$ cat src/rtl/otter_io_pkg.sv
// Shared address map and register bit positions for the OTTER I/O responder.
package otter_io_pkg;

  // Memory-mapped register addresses (exact 32-bit match).
  localparam logic [31:0] ADDR_SW     = 32'h1100_0000;
  localparam logic [31:0] ADDR_LEDS   = 32'h1100_0020;
  localparam logic [31:0] ADDR_SSEG   = 32'h1100_0040;
  localparam logic [31:0] ADDR_CTRL   = 32'h1100_0060;
  localparam logic [31:0] ADDR_TC     = 32'h1100_0080;
  localparam logic [31:0] ADDR_STATUS = 32'h1100_00A0;

  // CTRL register bit positions.
  localparam int CTRL_TIMER_EN = 0;
  localparam int CTRL_TIMER_IE = 1;
  localparam int CTRL_BTN_IE   = 2;

  // STATUS register bit positions (write-one-to-clear).
  localparam int STAT_TIMER_PEND = 0;
  localparam int STAT_BTN_PEND   = 1;

endpackage

$ cat src/rtl/debounce_one_shot.sv
// Button conditioning: 2-flop synchronizer, counting debouncer and a
// single-cycle pulse when the accepted level rises.
module debounce_one_shot #(
  parameter int DEBOUNCE_CYCLES = 16
) (
  input  logic clk,
  input  logic RST,
  input  logic btn,
  output logic rise
);

  localparam int CW = (DEBOUNCE_CYCLES > 1) ? $clog2(DEBOUNCE_CYCLES) : 1;
  localparam logic [CW-1:0] LAST = CW'(DEBOUNCE_CYCLES - 1);

  logic          sync_meta;
  logic          sample;
  logic          level;
  logic [CW-1:0] count;

  // Bring the asynchronous button into the clock domain.
  always_ff @(posedge clk) begin
    if (RST) begin
      sync_meta <= 1'b0;
      sample    <= 1'b0;
    end else begin
      sync_meta <= btn;
      sample    <= sync_meta;
    end
  end

  // Accept a new level only after enough consecutive differing samples;
  // a sample matching the accepted level restarts the run.
  always_ff @(posedge clk) begin
    if (RST) begin
      level <= 1'b0;
      count <= '0;
      rise  <= 1'b0;
    end else begin
      rise <= 1'b0;
      if (sample == level) begin
        count <= '0;
      end else if (count == LAST) begin
        level <= sample;
        count <= '0;
        rise  <= sample;
      end else begin
        count <= count + 1'b1;
      end
    end
  end

endmodule

$ cat src/rtl/otter_io_responder.sv
// Memory-mapped I/O block for the OTTER MCU: switches, LEDs, seven-segment
// value, interval timer and debounced button, with a registered interrupt.
module otter_io_responder
  import otter_io_pkg::*;
#(
  parameter int DEBOUNCE_CYCLES = 16,
  parameter int TIMER_W         = 32
) (
  input  logic        clk,
  input  logic        RST,
  input  logic [31:0] iobus_addr,
  input  logic [31:0] iobus_out,
  input  logic        iobus_wr,
  output logic [31:0] iobus_in,
  input  logic [15:0] switches,
  input  logic        btn,
  output logic [15:0] leds,
  output logic [15:0] sseg,
  output logic        intr
);

  logic [15:0]        sw_meta;
  logic [15:0]        sw_sync;
  logic [2:0]         ctrl;
  logic [TIMER_W-1:0] tc;
  logic [TIMER_W-1:0] count;
  logic               timer_pend;
  logic               btn_pend;
  logic               btn_rise;

  logic wr_leds, wr_sseg, wr_ctrl, wr_tc, wr_status;
  logic timer_run, timer_expire;
  logic clr_timer, clr_btn;

  debounce_one_shot #(
    .DEBOUNCE_CYCLES(DEBOUNCE_CYCLES)
  ) u_btn (
    .clk (clk),
    .RST (RST),
    .btn (btn),
    .rise(btn_rise)
  );

  // Write strobes per register plus timer run/expiry conditions.
  always_comb begin
    wr_leds      = iobus_wr && (iobus_addr == ADDR_LEDS);
    wr_sseg      = iobus_wr && (iobus_addr == ADDR_SSEG);
    wr_ctrl      = iobus_wr && (iobus_addr == ADDR_CTRL);
    wr_tc        = iobus_wr && (iobus_addr == ADDR_TC);
    wr_status    = iobus_wr && (iobus_addr == ADDR_STATUS);
    clr_timer    = wr_status && iobus_out[STAT_TIMER_PEND];
    clr_btn      = wr_status && iobus_out[STAT_BTN_PEND];
    timer_run    = ctrl[CTRL_TIMER_EN] && (tc != '0);
    timer_expire = timer_run && (count == tc - TIMER_W'(1));
  end

  // Two-flop synchronizer for the board switches.
  always_ff @(posedge clk) begin
    if (RST) begin
      sw_meta <= '0;
      sw_sync <= '0;
    end else begin
      sw_meta <= switches;
      sw_sync <= sw_meta;
    end
  end

  // Software-writable registers; only the implemented bits are kept.
  always_ff @(posedge clk) begin
    if (RST) begin
      leds <= '0;
      sseg <= '0;
      ctrl <= '0;
      tc   <= '0;
    end else begin
      if (wr_leds) leds <= iobus_out[15:0];
      if (wr_sseg) sseg <= iobus_out[15:0];
      if (wr_ctrl) ctrl <= iobus_out[2:0];
      if (wr_tc)   tc   <= TIMER_W'(iobus_out);
    end
  end

  // Interval counter: wraps after TC cycles, holds when disabled or TC is 0,
  // and restarts from zero whenever TC is rewritten.
  always_ff @(posedge clk) begin
    if (RST) begin
      count <= '0;
    end else if (wr_tc) begin
      count <= '0;
    end else if (timer_expire) begin
      count <= '0;
    end else if (timer_run) begin
      count <= count + TIMER_W'(1);
    end
  end

  // Pending flags: a set event in the same cycle as a clear keeps the flag.
  always_ff @(posedge clk) begin
    if (RST) begin
      timer_pend <= 1'b0;
      btn_pend   <= 1'b0;
    end else begin
      timer_pend <= timer_expire | (timer_pend & ~clr_timer);
      btn_pend   <= btn_rise     | (btn_pend   & ~clr_btn);
    end
  end

  // Registered interrupt request from enabled pending flags.
  always_ff @(posedge clk) begin
    if (RST) begin
      intr <= 1'b0;
    end else begin
      intr <= (timer_pend & ctrl[CTRL_TIMER_IE]) | (btn_pend & ctrl[CTRL_BTN_IE]);
    end
  end

  // Zero-latency read mux; unmapped addresses return zero.
  always_comb begin
    iobus_in = '0;
    case (iobus_addr)
      ADDR_SW:     iobus_in = {16'h0000, sw_sync};
      ADDR_LEDS:   iobus_in = {16'h0000, leds};
      ADDR_SSEG:   iobus_in = {16'h0000, sseg};
      ADDR_CTRL:   iobus_in = {29'd0, ctrl};
      ADDR_TC:     iobus_in = 32'(tc);
      ADDR_STATUS: iobus_in = {30'd0, btn_pend, timer_pend};
      default:     iobus_in = '0;
    endcase
  end

endmodule

$ cat config.mk
export PLATFORM = ihp-sg13g2
export DESIGN_NAME = otter_io_responder
export DESIGN_NICKNAME = d
export VERILOG_FILES = /design/src/rtl/otter_io_pkg.sv /design/src/rtl/debounce_one_shot.sv /design/src/rtl/otter_io_responder.sv
export SDC_FILE = /design/constraint.sdc
export NUM_CORES = 1
export LEC_CHECK = 0
export BUFFER_PORTS_ARGS = -buffer_cell sg13g2_buf_4
export CORE_UTILIZATION = 43
export DETAILED_ROUTE_END_ITERATION = 10
export GPL_TIMING_DRIVEN = 0
export PLACE_DENSITY_LB_ADDON = 0.08
export SKIP_LAST_GASP = 1
export SYNTH_ARGS = -nofsm -noshare
export SYNTH_HDL_FRONTEND = slang
export SYNTH_SLANG_ARGS = --single-unit
$ cat constraint.sdc
create_clock -name clk -period 2 [get_ports clk]
set_input_delay 0.1 -clock clk [delete_from_list [all_inputs] [get_ports clk]]
set_output_delay 0.1 -clock clk [all_outputs]
set_load 0.1 [all_outputs]
==> results.sh, run 1 <==
export IMPL_design_area_um2=20900
export IMPL_metal4WireLength_um=995
export IMPL_tap_cells=0
export IMPL_setup_ws_ps=-74.0
export IMPL_drt_iter0_drc=328
export IMPL_hp_start="RST"
export IMPL_dp_cells=1231
export IMPL_place_ws_ps=-770
export IMPL_dr_pass1_iters=5
export IMPL_dpl_hpwl_um=27500
export IMPL_grt_total_usage_pct=10.1
export IMPL_slew_headroom_pct=87.0
export IMPL_wl_metal3_um=15200
export IMPL_p_int_mw=6.43
export IMPL_holdCritPathClass="in2reg"
export IMPL_cts_root_buf="buf_8"
export IMPL_drcViolationCount=0
export IMPL_critPathKind="reg2reg"
export IMPL_max_clock_freq_ghz=0.482
export IMPL_vdd_drop_max_mv=10.2
export IMPL_synth_cell_types=32
export IMPL_drv_cap=0
export IMPL_end_kind="flip-flop"
export IMPL_syn_to_final_growth_pct=46.1
export IMPL_nFillCells=1648
export IMPL_placedInstanceArea_um2=17800
export IMPL_whs_ps=112
export IMPL_post_route_period_util_pct=104
export IMPL_yosysMostFrequentCell="nand2_1"
export IMPL_clkPwrFrac_pct=45.1
export IMPL_power_density_nw_per_um2=363
export IMPL_path_common_cell="buf_1"
export IMPL_wl_per_cell_um=26.2
export IMPL_setup_tns_ps=-1290
export IMPL_clkTransAtPathRegs_ps=20
export IMPL_synth_ff_type="dfrbpq_1"
export IMPL_crit_fanout=5
export IMPL_syn_instance_count=903
export IMPL_cts_buffer_depth=3
export IMPL_synth_area_per_cell_um2=15.9
export IMPL_grt_antenna_before_repair=0
export IMPL_crit_family="simple AND/OR/NAND/NOR gates"
export IMPL_routed_wl_um=36000
export IMPL_fin_total_pwr_mw=7.59
export IMPL_p_sw_mw=1.16
export IMPL_yosysWarnings=1
export IMPL_die_area_um2=47300
export IMPL_ys_top_cells_by_area="dfrbpq_1 (49%), nand2_1 (8.0%), a21oi_1 (5.3%), xnor2_1 (4.4%), nor2b_1 (4.1%)"
export IMPL_drive_gt1_share_pct=19.1
export IMPL_violations="max-fanout violations, negative setup slack"
export IMPL_combinationalPowerShare_pct=3.7
export IMPL_nets=1447
export IMPL_rows=47
export IMPL_post_route_util_pct=64.8
export IMPL_cpPeakStageDelay_ps=200
export IMPL_p_seq_share_pct=51.2
export IMPL_fanout_violations=1
export IMPL_finalHoldViolCount=0
export IMPL_gp_congestion=0.602
export IMPL_path_cells="buf_8 > nor4_2 > buf_1 > buf_1 > and4_1 > buf_1 > and3_1 > xnor2_1 > nand3b_1 > or4_1 > nor4_2 > buf_8 > buf_16 > buf_1 > nor4_2"
export IMPL_grt_start_max_net_pins=17
export IMPL_grt_pass1_wl_um=54300
export IMPL_synth_top_area_share_pct=48.5
export IMPL_rsz0062_at_grt="yes"
export IMPL_crit_start="tc[10]"
export IMPL_tritoncts="done"
export IMPL_slew_violations=0
export IMPL_crit_path_top_delay_cell="or4_1"
export IMPL_first_global_vias=7735
export IMPL_status="finished with violations"
export IMPL_initial_core_util_pct=44.3
export IMPL_crit_arrival_ps=2310
export IMPL_fin_skew_ps=6.02
export IMPL_diodes=0
export IMPL_yosysSeqAreaShare_pct=48.5
export IMPL_layout_cells_non_filler=1375
export IMPL_fp_dieH_um=218
export IMPL_synth_area_leader_cell="dfrbpq_1"
export IMPL_r2r_start="tc[10]"
export IMPL_worst_slew_pin_slew_ps=326
export IMPL_post_drt_via_cell_ratio=5.44
export IMPL_vias=7485
export IMPL_wl_metal2_um=19800
export IMPL_antenna_left=0
export IMPL_min_period_ps=2070
export IMPL_leakagePower_nw=862
export IMPL_htree_levels=5
export IMPL_crit_buf_inv=7
export IMPL_port_buffers=146
export IMPL_numCtsBuffers=49
export IMPL_setup_viol=24
export IMPL_ys_seq_elements=142
export IMPL_die_x_um=218
export IMPL_grt_overflow=0
export IMPL_synth_common_cells="nand2_1 (158), dfrbpq_1 (142), a21oi_1 (84)"
export IMPL_p_sw_share_pct=15.3
export IMPL_worstSkewPairLatency_ps=370
export IMPL_required_ps=2230
export IMPL_core_um2=32300
export IMPL_clkSinkCount=142
export IMPL_synth_area_um2=14300
export IMPL_startpoint_type="flip-flop"
export IMPL_io_pins=149
-- sequential cells by signal (all words and copies together) (netlist names), 3 cells and up --
name,cells
u_btn.count,4
sseg,16
leds,16
tc,32
sw_sync,16
count,32
ctrl,3
sw_meta,16
-- logic make-up (layout without fill, tap and decap cells) --
| family | Yosys count | count (layout) | synth area share (%) |
|---|---|---|---|
| compound gates | 136 | 136 | 8.96 |
| xor+xnor | 69 | 69 | 6.99 |
| buf+inv | 101 | 432 | 5.63 |
| flops | 142 | 142 | 48.5 |
| mux | 17 | 17 | 2.15 |
| other cells | 1 | 142 | 0.0506 |
| simple gates | 437 | 437 | 27.7 |
-- repair_timing --
item                                   CTS  global route
resized for setup                       33            33
endpoints found under the hold margin   86             0
setup endpoints to repair               51            46
pin swaps                               15            28
setup buffers                           21            20
hold buffers                            49             0
-- final cells by class --
type | instances | area [um^2] | share of cell area (%)
clock inverters | 14 | 76.2 | 0.364
inverters | 16 | 87.1 | 0.416
tie cells | 142 | 1030 | 4.92
multi-input cells | 659 | 6870 | 32.8
flip-flops and latches | 142 | 6960 | 33.2
plain buffers | 79 | 715 | 3.41
repair buffers | 274 | 3700 | 17.7
clock buffers | 49 | 1500 | 7.18
-- worst paths after layout --
kind | cells past startpoint | slack, ps | endpoint
min | 3 | 110 | btn_pend
max | 15 | -70 | count[26]
max reg2reg | 15 | -70 | count[26]
min reg2reg | 1 | 250 | sw_sync[1]
-- cells in the final DEF, fill, tap and decap left out, types with 28 or more instances in the layout --
cell	netlist	routed
a21oi_1	84	84
buf_1	70	133
buf_4	6	147
buf_8	3	41
dfrbpq_1	142	139
dlygate4sd3_1	0	49
inv_1	16	30
nand2_1	158	158
nor2b_1	65	65
nor4_2	4	30
o21ai_1	28	28
tiehi	1	142
xnor2_1	43	43
-- routing by layer --
layer   GRT usage [%]  part of all wire, %  up-vias
Metal3           15.4                   42      160
Metal5              0                    0        -
Metal1              -                    -     3992
Metal4          0.213                  2.8        0
Metal2           25.8                   55     3333
-- power groups by stage --
stage	sequential [mW]	clock, mW	combinational (mW)
6_report	3.88	3.42	0.284
5_1_grt	3.88	3.60	0.308
4_1_cts	3.88	3.46	0.277
3_5_place_dp	3.91	0	0.215
3_3_place_gp	3.91	0	0.200
2_1_floorplan	3.91	0	0.0829
-- worst min-delay path, cell delays in order --
cell    delay (ps)
buf_1          170
buf_1          140
nor2_1          40
(Power assumes the default switching activity.)
==> run 2, diff against run 1 <==
--- a/constraint.sdc
+++ b/constraint.sdc
@@ -3,2 +3,2 @@
 set_output_delay 0.1 -clock clk [all_outputs]
-set_load 0.1 [all_outputs]
+set_load 0.02 [all_outputs]
==> results.sh, run 2 (synthesized netlist as in run 1, its figures left out) <==
export IMPL_status="finished with violations"
export IMPL_violations="max-fanout violations, negative setup slack"
export IMPL_htree_levels=5
export IMPL_post_drt_via_cell_ratio=5.42
export IMPL_grt_total_usage_pct=10.1
export IMPL_routed_wl_um=36000
export IMPL_rrSetupSlack_ps=-70
export IMPL_required_ps=2230
export IMPL_gp_congestion=0.602
export IMPL_fanout_violations=1
export IMPL_final_common_cell="nand2_1"
export IMPL_wl_per_cell_um=26.2
export IMPL_diodes=0
export IMPL_leakagePower_nw=864
export IMPL_post_route_util_pct=64.6
export IMPL_die_area_um2=47300
export IMPL_top_regs="count: 32 flops, tc: 32 flops"
export IMPL_post_route_period_util_pct=104
export IMPL_initial_core_util_pct=44.3
export IMPL_clkTransAtPathRegs_ps=20
export IMPL_critPathKind="reg2reg"
export IMPL_vias=7439
export IMPL_drt_iter0_drc=316
export IMPL_dpl_hpwl_um=27500
export IMPL_tap_cells=0
export IMPL_layout_cells_non_filler=1372
export IMPL_numCtsBuffers=49
export IMPL_holdCritPathClass="in2reg"
export IMPL_whs_endpoint="btn_pend"
export IMPL_crit_arrival_ps=2310
export IMPL_crit_fanout=5
export IMPL_slew_headroom_pct=87.4
export IMPL_port_buffers=146
export IMPL_io_pins=149
export IMPL_fp_dieH_um=218
export IMPL_dr_pass1_iters=5
export IMPL_hold_depth=3
export IMPL_worstSkewPairLatency_ps=370
export IMPL_end_kind="flip-flop"
export IMPL_crit_path_top_delay_cell="or4_1"
export IMPL_min_period_ps=2070
export IMPL_grt_antenna_before_repair=0
export IMPL_nFillCells=1651
export IMPL_rows=47
export IMPL_nets=1444
export IMPL_hp_start="RST"
export IMPL_antenna_left=0
export IMPL_grt_start_max_net_pins=17
export IMPL_crit_family="simple AND/OR/NAND/NOR gates"
export IMPL_worst_slew_pin_slew_ps=316
export IMPL_crit_buf_inv=7
export IMPL_drive_gt1_share_pct=19.1
export IMPL_slew_violations=0
export IMPL_core_um2=32300
export IMPL_rsz0062_at_grt="yes"
export IMPL_first_global_vias=7728
export IMPL_layout_common_cells="nand2_1 (158), buf_4 (151), tiehi (142)"
export IMPL_drcViolationCount=0
export IMPL_setup_viol=24
export IMPL_dp_cells=1231
export IMPL_tritoncts="done"
export IMPL_multiInputGateArea_um2=6870
export IMPL_ff_latch_area_um2=6960
export IMPL_clkSinkCount=142
export IMPL_setup_ws_ps=-73.3
export IMPL_finalHoldViolCount=0
export IMPL_reg2reg_depth=15
export IMPL_grt_overflow=0
export IMPL_die_x_um=218
export IMPL_power_density_nw_per_um2=363
export IMPL_max_clock_freq_ghz=0.482
export IMPL_r2r_start="tc[10]"
export IMPL_drv_cap=0
export IMPL_path_common_cell="buf_1"
export IMPL_startpoint_type="flip-flop"
export IMPL_syn_to_final_growth_pct=45.7
export IMPL_fin_skew_ps=5.63
export IMPL_r2r_end="count[26]"
export IMPL_path_cells="buf_8 > nor4_2 > buf_1 > buf_1 > and4_1 > buf_1 > and3_1 > xnor2_1 > nand3b_1 > or4_1 > nor4_2 > buf_8 > buf_16 > buf_1 > nor4_2"
export IMPL_cts_buffer_depth=3
export IMPL_cpPeakStageDelay_ps=200
export IMPL_cts_root_buf="buf_8"
export IMPL_path_depth=15
export IMPL_grt_pass1_wl_um=54300
export IMPL_vdd_drop_max_mv=10.2
-- run 2: area by class of cell --
cell class / count / share of cell area [%]
Clock inverter: 14 / 0.365
Buffer: 79 / 3.42
Tie cell: 142 / 4.94
Clock buffer: 49 / 7.20
Multi-Input combinational cell: 659 / 32.9
Timing Repair Buffer: 271 / 17.4
Sequential cell: 142 / 33.3
Inverter: 16 / 0.417
-- run 2: worst max-delay path by stage --
stage                       from        end  slack [ps]
after floorplan           tc[10]  count[10]         100
after global placement     tc[0]   count[6]        -370
after detailed placement  tc[10]   count[5]        -770
after CTS                  tc[2]  count[29]         -90
after global routing       tc[0]  count[26]        -190
final                     tc[10]  count[26]         -70
-- run 2: repair_timing --
item / CTS / global route
endpoints found under the setup margin: 43 / 44
hold endpoints to repair: 86 / 0
pin swaps: 15 / 27
hold buffers: 49 / 0
setup buffers: 20 / 18
gates resized for setup: 33 / 29
-- run 2: worst register-to-register path: cells and delay by family (launching register included) --
| kind | cells | stage delay [ps] |
|---|---|---|
| buf+inv | 7 | 660 |
| simple gates | 7 | 990 |
| flops | 1 | 190 |
| xor+xnor | 1 | 110 |
-- run 2: power by group --
part	total, mW	internal [mW]	switching [mW]
logic	0.284	0.161	0.123
registers	3.88	3.88	0.00406
clock network	3.42	2.39	1.03
total	7.59	6.43	1.16
-- run 2: through the flow --
stage / TNS (ps) / total power, mW / area, um^2 / setup WS [ps] / hold WS [ps]
after floorplan: 0 / 4.00 / 15400 / 96.9 / 190
after global placement: -13430 / 4.11 / 17500 / -371 / 247
after detailed placement: -26690 / 4.13 / 17800 / -770 / 249
after CTS: -1940 / 7.62 / 20500 / -94.7 / 72.6
after global routing: -5330 / 7.79 / 20900 / -190 / 105
final: -1340 / 7.59 / 20900 / -73.3 / 107
-- run 2: routing by layer --
metal	routed length, um	track usage [%]
Metal2	19700	25.8
Metal3	15200	15.4
Metal4	1060	0.213
Metal5	12	0
==> run 3, diff against run 2 <==
Settings changed: CORE_MARGIN set to 25, TNS_END_PERCENT set to 5.
==> results.sh, run 3 (synthesized netlist as in run 1, its figures left out) <==
export IMPL_whs_endpoint="u_btn.count[0]"
export IMPL_fanout_violations=1
export IMPL_drv_cap=0
export IMPL_grt_overflow=0
export IMPL_dpl_hpwl_um=28800
export IMPL_grt_antenna_before_repair=0
export IMPL_grt_start_max_net_pins=17
export IMPL_layout_common_cells="nand2_1 (158), buf_4 (149), tiehi (142)"
export IMPL_dp_cells=1231
export IMPL_wl_per_cell_um=27.3
export IMPL_vdd_drop_max_mv=10.8
export IMPL_first_global_vias=7742
export IMPL_startpoint_type="flip-flop"
export IMPL_routed_wl_um=37400
export IMPL_syn_to_final_growth_pct=45.2
export IMPL_cts_buffer_depth=3
export IMPL_initial_core_util_pct=44.3
export IMPL_dr_pass1_iters=4
export IMPL_vias=7597
export IMPL_drive_gt1_share_pct=19.0
export IMPL_holdCritPathClass="in2reg"
export IMPL_grt_pass1_wl_um=55600
export IMPL_post_route_period_util_pct=103
export IMPL_finalHoldViolCount=0
export IMPL_tritoncts="done"
export IMPL_slew_violations=0
export IMPL_reg2reg_depth=15
export IMPL_diodes=0
export IMPL_design_area_um2=20800
export IMPL_post_route_util_pct=64.4
export IMPL_required_ps=2250
export IMPL_crit_arrival_ps=2300
export IMPL_placedInstanceArea_um2=17800
export IMPL_critPathKind="reg2reg"
export IMPL_tap_cells=0
export IMPL_r2r_start="tc[11]"
export IMPL_layout_cells_non_filler=1371
export IMPL_cts_root_buf="buf_8"
export IMPL_rows=47
export IMPL_drt_iter0_drc=410
export IMPL_leakagePower_nw=873
export IMPL_drcViolationCount=0
export IMPL_post_drt_via_cell_ratio=5.54
export IMPL_fp_dieH_um=233
export IMPL_setup_viol=30
export IMPL_die_x_um=233
export IMPL_min_period_ps=2060
export IMPL_end_kind="flip-flop"
export IMPL_io_pins=149
export IMPL_gp_congestion=0.581
export IMPL_htree_levels=5
export IMPL_r2r_end="count[27]"
export IMPL_fin_skew_ps=17.7
export IMPL_hp_start="RST"
export IMPL_final_common_cell="nand2_1"
export IMPL_core_um2=32300
export IMPL_violations="max-fanout violations, negative setup slack"
export IMPL_slew_headroom_pct=84.6
export IMPL_setup_tns_ps=-1220
export IMPL_die_area_um2=54100
export IMPL_top_regs="count: 32 flops, tc: 32 flops"
export IMPL_status="finished with violations"
export IMPL_rrSetupSlack_ps=-60
export IMPL_rsz0062_at_grt="yes"
export IMPL_setup_ws_ps=-58.6
export IMPL_crit_fanout=8
export IMPL_nets=1443
export IMPL_hold_depth=3
export IMPL_antenna_left=0
export IMPL_power_density_nw_per_um2=366
export IMPL_numCtsBuffers=49
export IMPL_grt_total_usage_pct=9.03
export IMPL_port_buffers=146
export IMPL_worstSkewPairLatency_ps=380
export IMPL_worst_slew_pin_slew_ps=386
export IMPL_max_clock_freq_ghz=0.486
export IMPL_clkTransAtPathRegs_ps=20
export IMPL_clkSinkCount=142
==> run 3: per-stage QoR <==
stage                     total power [mW]  hold WS [ps]  setup slack [ps]
final                                 7.61           137             -58.6
after global placement                4.11           247              -361
after floorplan                       4.00           190              96.9
after CTS                             7.63           114             -77.8
after detailed placement              4.13           248              -710
after global routing                  7.81          97.8              -155
==> run 3: cell type report <==
type                       instances  area (um^2)
fill                            1628        11500
tie                              142         1030
buffer                            79          726
timing repair buffer             270         3630
multi-input combinational        659         6800
inverter                          16         87.1
clock inverter                    14         76.2
sequential                       142         6960
clock buffer                      49         1500
==> run 3: routing by layer <==
metal,global-route usage [%],wire length [um]
Metal3,14.0,16000
Metal4,0,910
Metal2,23.1,20500
Metal5,0,0
==> run 3: repair_timing <==
action	4_1_cts	5_1_grt
pin swaps	16	16
hold buffers	49	0
gates cloned	0	0
gates resized for setup	38	21
endpoints found under the setup margin	51	56
setup buffers	19	16
endpoints found under the hold margin	85	0
==> run 3: how the worst max path moves through the flow <==
stage               cells after the start            from        end  slack (ps)
floorplan                              12          tc[10]  count[10]         100
global placement                       12           tc[0]   count[5]        -360
detailed placement                     15          tc[10]   count[6]        -710
CTS                                    14           tc[2]   count[5]         -80
global route                           12  iobus_addr[15]  count[30]        -150
finish                                 15          tc[11]  count[27]         -60
==> run 3: power breakdown <==
group | switching [mW] | total (mW) | internal, mW
registers | 0.00407 | 3.88 | 3.88
logic | 0.126 | 0.286 | 0.161
clock network | 1.05 | 3.44 | 2.39
total | 1.18 | 7.61 | 6.43
==> run 3: critical path: stages, from the launching register on <==
cell and delay [ps]:
dfrbpq_1 160, buf_2 120, nor4_2 150, nand4_1 140, buf_2 120, buf_8 80, buf_16 70, nor3_2 90
xnor2_1 130, nand4_1 140, or4_1 240, nor4_2 170, buf_8 130, buf_16 70, buf_16 70, nor4_1 40
